--- src/rtl/reg_bank_mp.sv ---
// Multi-read-port register bank: one clocked write port, NRD combinational read ports with write-first bypass.
// Reads are zero-latency. Writes commit at the next edge. A clr_req sweep clears one entry per cycle and drops writes while busy.
// Optional REG_BANK_ZERO_REG_EN: entry 0 reads as zero and ignores writes.
module reg_bank_mp #(
    parameter int DW    = 32,
    parameter int DEPTH = 32,
    parameter int AW    = 5,
    parameter int NRD   = 2
) (
    input  logic              clk,
    input  logic              rst_n,
    input  logic              we,
    input  logic [AW-1:0]     wa,
    input  logic [DW-1:0]     wd,
    input  logic [NRD*AW-1:0] ra,
    output logic [NRD*DW-1:0] rd,
    input  logic              clr_req,
    output logic              busy
);

    localparam logic [0:0]    ST_IDLE  = 1'b0;
    localparam logic [0:0]    ST_CLEAR = 1'b1;
    localparam logic [AW:0]   DEPTH_W  = (AW+1)'(DEPTH);
    localparam logic [AW-1:0] PTR_LAST = AW'(DEPTH - 1);

    logic [DW-1:0] mem_q [DEPTH];
    logic [DW-1:0] mem_d [DEPTH];
    logic [0:0]    state_q, state_d;
    logic [AW-1:0] ptr_q, ptr_d;
    logic          wr_ok;

    function automatic logic in_range(input logic [AW-1:0] a);
        return ({1'b0, a} < DEPTH_W);
    endfunction

    always_comb begin
        wr_ok = we && in_range(wa);
`ifdef REG_BANK_ZERO_REG_EN
        if (wa == '0) wr_ok = 1'b0;
`endif
    end

    always_comb begin
        mem_d   = mem_q;
        state_d = state_q;
        ptr_d   = ptr_q;
        case (state_q)
            ST_IDLE: begin
                if (wr_ok) mem_d[wa] = wd;
                if (clr_req) begin
                    state_d = ST_CLEAR;
                    ptr_d   = '0;
                end
            end
            default: begin
                // Writes and further clr_req are deliberately ignored until the sweep ends.
                mem_d[ptr_q] = '0;
                if (ptr_q == PTR_LAST) begin
                    state_d = ST_IDLE;
                    ptr_d   = '0;
                end else begin
                    ptr_d = ptr_q + AW'(1);
                end
            end
        endcase
    end

    always_ff @(posedge clk) begin
        if (!rst_n) begin
            for (int i = 0; i < DEPTH; i++) mem_q[i] <= '0;
            state_q <= ST_IDLE;
            ptr_q   <= '0;
        end else begin
            mem_q   <= mem_d;
            state_q <= state_d;
            ptr_q   <= ptr_d;
        end
    end

    assign busy = (state_q == ST_CLEAR);

    for (genvar g = 0; g < NRD; g++) begin : g_rd
        logic [AW-1:0] addr;
        logic [DW-1:0] val;

        assign addr = ra[g*AW +: AW];

        always_comb begin
            val = '0;
            if (in_range(addr)) begin
                val = mem_q[addr];
                if ((state_q == ST_IDLE) && we && (wa == addr)) val = wd;
            end
`ifdef REG_BANK_ZERO_REG_EN
            if (addr == '0) val = '0;
`endif
        end

        assign rd[g*DW +: DW] = val;
    end

endmodule

--- config.mk ---
export PLATFORM = asap7
export DESIGN_NAME = reg_bank_mp
export DESIGN_NICKNAME = d
export VERILOG_FILES = /design/src/rtl/reg_bank_mp.sv
export SDC_FILE = /design/constraint.sdc
export NUM_CORES = 2
export LEC_CHECK = 0
export ABC_AREA = 1
export BUFFER_PORTS_ARGS = -buffer_cell BUFx2_ASAP7_75t_R
export CORE_MARGIN = 2
export CORE_UTILIZATION = 45
export CORNER = TC
export DETAILED_ROUTE_END_ITERATION = 10
export PLACE_DENSITY = 0.59
export SLEW_MARGIN = 20
export SYNTH_ARGS = -nofsm -noshare
export SYNTH_HDL_FRONTEND = slang
export SYNTH_SLANG_ARGS = --single-unit
--- constraint.sdc ---
# times in ps, capacitances in fF
create_clock -name clk -period 640 [get_ports clk]
set_clock_uncertainty 20 [all_clocks]
set_input_delay 96 -clock clk [delete_from_list [all_inputs] [get_ports clk]]
set_output_delay 96 -clock clk [all_outputs]
set_load 2 [all_outputs]
# == Word level (Yosys, flattened, before mapping) ==
# Cells that the tools add are included.
# op_classes
reduce_logical,7
bitwise_logic,7
eq_ne,3
mux,21
n_addsub,1
n_lt_le_gt_ge,6
# ops
operator,count
1024-bit two-way mux,2
1024-bit AND,1
1024-bit bitwise mux,1
1024-bit NOT,1
32-bit binary-select mux with 5-bit select,2
32-bit demux with 5-bit select,2
32-bit two-way mux,8
"6-bit >= comparator, second input constant",4
5-bit NOT with 6-bit output,4
5-bit two-way mux,3
"6-bit by 1-bit < comparator with 1-bit output, second input constant",2
5-bit == test,2
"5-bit by 1-bit adder with 5-bit output, second input constant",1
"5-bit == test, second input constant",1
1-bit logical AND,5
2-bit nonzero test,2
1-bit two-way mux,3
1-bit NOT,1
# word_totals
inputBits,51
register_bits,1030
wordCells,79

# == Longest topological paths before layout ==
# depth
word_depth,8
ltp_mapped,11
ltp_nobuf,8

# == Worst setup path after synthesis ==
# OpenSTA, ideal clock, no wires.
# synth_timing
path_kind,input-to-output
start,input port ra[5]
end,output port rd[33]
required_ps,524.0
arrival_time_ps,301.5
n_path_buf,4
setup_slack_ps,222.5
stages,9
cell_sequence,BUFx3 BUFx2 BUFx3 BUFx2 NOR2x1 OAI21x1 AOI21x1 OAI21x1 OAI21x1
# synth_via
elab_chain_len,5
elab_cells_between_ends,7
cone_classes,eq/ne (1); mux (4); bitwise (1); reduce/logical (1)
# synth_rtl
element,line,text
"start, declared",15,"input logic [NRD*AW-1:0] ra,"
5-bit NOT with 6-bit output (implied by the code),91,val = mem_q[addr];
32-bit binary-select mux with 5-bit select,91,
32-bit two-way mux (implied by the code) (2 in a row),91,
32-bit two-way mux *,92,if ((state_q == ST_IDLE) && we && (wa == addr)) val = wd;
"end, declared",16,"output logic [NRD*DW-1:0] rd,"
# Every way passes the cells marked *; elsewhere a longest branch is shown, timed or not. The select of a mux whose other input is x is not followed.

# == Final worst setup path ==
# layout_timing
start,input port ra[6]
end,output port rd[44]
# The elaborated chain is that of the path after synthesis.

==> flow_metrics.env <==
export IMPL_status="finished clean"
export IMPL_clockRootBuffer="BUFx16f_ASAP7_75t_R"
export IMPL_totalNegativeSetupSlack_ps=0
export IMPL_dieWidth_um=53.6
export IMPL_track_usage_pct=15.0
export IMPL_synth_cell_area_mm2=0.00111
export IMPL_wirelength_um=37600
export IMPL_die_height_um=53.6
export IMPL_crit_path_max_fanout=45
export IMPL_switching_fraction_of_total_power_pct=28.2
export IMPL_synth_warnings=1
export IMPL_pin_count_of_the_biggest_net_entering_global_routing=119
export IMPL_drive_gt1_share_pct=15.0
export IMPL_required_ps=524
export IMPL_cellPowerDensity_mw_per_mm2=4050
export IMPL_first_global_vias=73000
export IMPL_timing_hold_violations_final=0
export IMPL_min_period_over_period_pct=97.7
export IMPL_syn_instance_count=9777
export IMPL_worstHoldStart="clr_req"
export IMPL_clkLatencyLatePin_ps=104
export IMPL_clock_pin_slew_on_the_worst_setup_and_hold_paths_ps=17
export IMPL_unrepaired_setup_endpoints_after_global_routing="no"
export IMPL_drt_pre_antenna_iters=4
export IMPL_floorplan_die_area_mm2=0.00288
export IMPL_finalWorstPathRequiredPeriod_ps=625
export IMPL_grt_pass1_wl_um=51400
export IMPL_power_internal_uw=3310
export IMPL_tritoncts_clock_tree="done"
export IMPL_htreeDepth=2
export IMPL_hold_path_endpoint="busy"
export IMPL_ff2ff_setup_slack_ps=165
export IMPL_dpl_hpwl_um=23000
export IMPL_static_leakage_power_uw=1.03
export IMPL_routedWlPerCell_um=3.79
export IMPL_pwr_share_seq_pct=41.9
export IMPL_cts_buffer_depth=3
export IMPL_drv_slew=0
export IMPL_placeableCoreArea_mm2=0.00245
export IMPL_max_cap_violations=0
export IMPL_cts_resized=0
export IMPL_cts_hold_fix_buffers=0
export IMPL_placed_cell_count=9792
export IMPL_drt_initial_drc_count=1243
export IMPL_synth_nets=9828
export IMPL_ys_seq_elements=1030
export IMPL_viasPerCell=8.85
export IMPL_pwr_share_comb_pct=16.6
export IMPL_layout_commonest_cell="NAND2x1_ASAP7_75t_R"
export IMPL_initial_core_util_pct=45.3
export IMPL_critical_path_arrival_ps=509
export IMPL_r2r_end="mem_q[775]"
export IMPL_instances_no_fill=9923
export IMPL_drc_violation_count_after_routing=0
export IMPL_yosysUniqueCellTypes=29
export IMPL_synth_yosys_seq_area_share_pct=27.1
export IMPL_ff2ff_path_depth=6
export IMPL_flow_area_growth_from_synthesis_pct=2.64
export IMPL_cts_setup_buffers=0
export IMPL_pin_count=116
export IMPL_final_net_count=9467
export IMPL_max_slew_worst_pin_slew_ps=269
export IMPL_worstHoldPathCells=2
export IMPL_timing_setup_critical_path_class="in2out"
export IMPL_io_buffers=115
export IMPL_n_antenna_cell=0
export IMPL_power_switching_uw=1300
export IMPL_timing_rr_start="busy"
export IMPL_fin_hold_ws_ps=21.1
export IMPL_max_freq_ghz=1.60
export IMPL_antenna_left=0
export IMPL_start_kind="primary input"
export IMPL_fill_cells=12700
export IMPL_mean_instance_size_in_the_synthesized_netlist_um2=0.113
export IMPL_grt_overflow_total=0
export IMPL_max_vdd_ir_drop_uv=2720
export IMPL_floorplan_rows=183
export IMPL_worst_slew_margin_rel_pct=16.0
export IMPL_numCtsBuffers=61
export IMPL_numClockSinks=1030
export IMPL_commonest_cells_after_routing_fill_and_taps_aside="NAND2x1_ASAP7_75t_R (2204), AOI21x1_ASAP7_75t_R (1276), DFFHQNx1_ASAP7_75t_R (1030)"
export IMPL_detailroute_via_count=87800
export IMPL_gp_congestion=0.594
export IMPL_clockPowerShare_pct=41.5
export IMPL_worst_setup_path_end_kind="output port"
export IMPL_report_final_setup_viol=0
export IMPL_hold_path_class="in2reg"
==> final cells by class <==
type,instances,area (µm²),share of cell area (%)
clock buffer,96,32.9,2.89
clock inverter,16,1.56,0.137
inverter,918,41.0,3.61
multi-input combinational,6958,697,61.2
sequential,1030,300,26.4
tap,458,13.4,1.17
timing repair buffer,447,52.2,4.58
==> worst max-delay path by stage <==
stage / cells past startpoint / endpoint / slack, ps / from
after floorplan: 9 / rd[33] / 223 / ra[5]
after global placement: 10 / rd[53] / 70 / ra[6]
after detailed placement: 10 / rd[53] / 71 / ra[6]
after CTS: 8 / rd[50] / 62 / busy
after global routing: 10 / rd[44] / 26 / ra[6]
final: 10 / rd[44] / 15 / ra[6]
==> registers in the layout, indices dropped and copies added, names as in the netlist <==
register,count
ptr_q,5
busy,1
mem_q,1024
==> cell usage after synthesis, drive strengths merged <==
cell type,number,area [µm²]
NAND3,32,5.13
AND4,5,0.510
NOR2,1009,88.3
DFFHQN,1030,300
AND2,411,36.0
OR3,143,12.5
XNOR2,10,1.60
NAND2,2215,194
INV,918,40.5
NOR3,68,10.9
AOI221,40,8.16
OA211,4,0.467
OAI21,696,81.2
OA21,393,40.1
AOI211,20,3.50
AO21,444,38.8
OAI22,160,23.3
AOI22,3,0.437
BUF,871,71.2
AND3,29,2.54
AOI21,1276,149
==> worst max-delay path: stages <==
cell	delay [ps]
BUFx8_ASAP7_75t_R	26
INVx8_ASAP7_75t_R	53
BUFx10_ASAP7_75t_R	74
OA21x2_ASAP7_75t_R	29
NAND2x1_ASAP7_75t_R	12
NAND2x1_ASAP7_75t_R	12
AOI21x1_ASAP7_75t_R	18
NOR3x1_ASAP7_75t_R	37
OAI21x1_ASAP7_75t_R	27
BUFx2_ASAP7_75t_R	28
==> metal layers <==
layer / global-route usage, % / vias to the layer above / wire, µm
M3: 30.7 / 6773 / 18000
M4: 5.11 / 510 / 5220
M7: 0 / - / 3
M5: 1.85 / 20 / 707
M1: - / 30500 / -
M2: 35.1 / 50000 / 13600
M6: 0 / 2 / 37
==> through the flow <==
stage / setup WS [ps] / util (%) / cell area [µm²] / total power [µW]
CTS: 62.3 / 46.2 / 1130 / 4590
detailed placement: 70.6 / 44.8 / 1100 / 2740
global placement: 69.6 / 44.8 / 1100 / 2740
finish: 14.6 / 46.5 / 1140 / 4610
floorplan: 223 / - / 1110 / 2600
global route: 26.1 / 46.5 / 1140 / 4680
==> cells by family (layout without fill, tap and decap cells) <==
group / Yosys count / count (layout) / share of synthesized area [%]
XOR/XNOR: 10 / 10 / 0.145
buffers and inverters: 1789 / 1477 / 10.1
AO/OA/AOI/OAI: 3036 / 3036 / 31.1
AND/OR/NAND/NOR: 3912 / 3912 / 31.6
flip-flops: 1030 / 1030 / 27.1
==> power groups by stage <==
stage / registers [µW] / clock network, µW / logic (µW)
after floorplan: 2000 / 0 / 598
after global placement: 2000 / 0 / 741
after detailed placement: 2000 / 0 / 744
after CTS: 1940 / 1910 / 745
after global routing: 1930 / 1970 / 787
final: 1930 / 1910 / 767
Power figures use the tool's default switching activity.
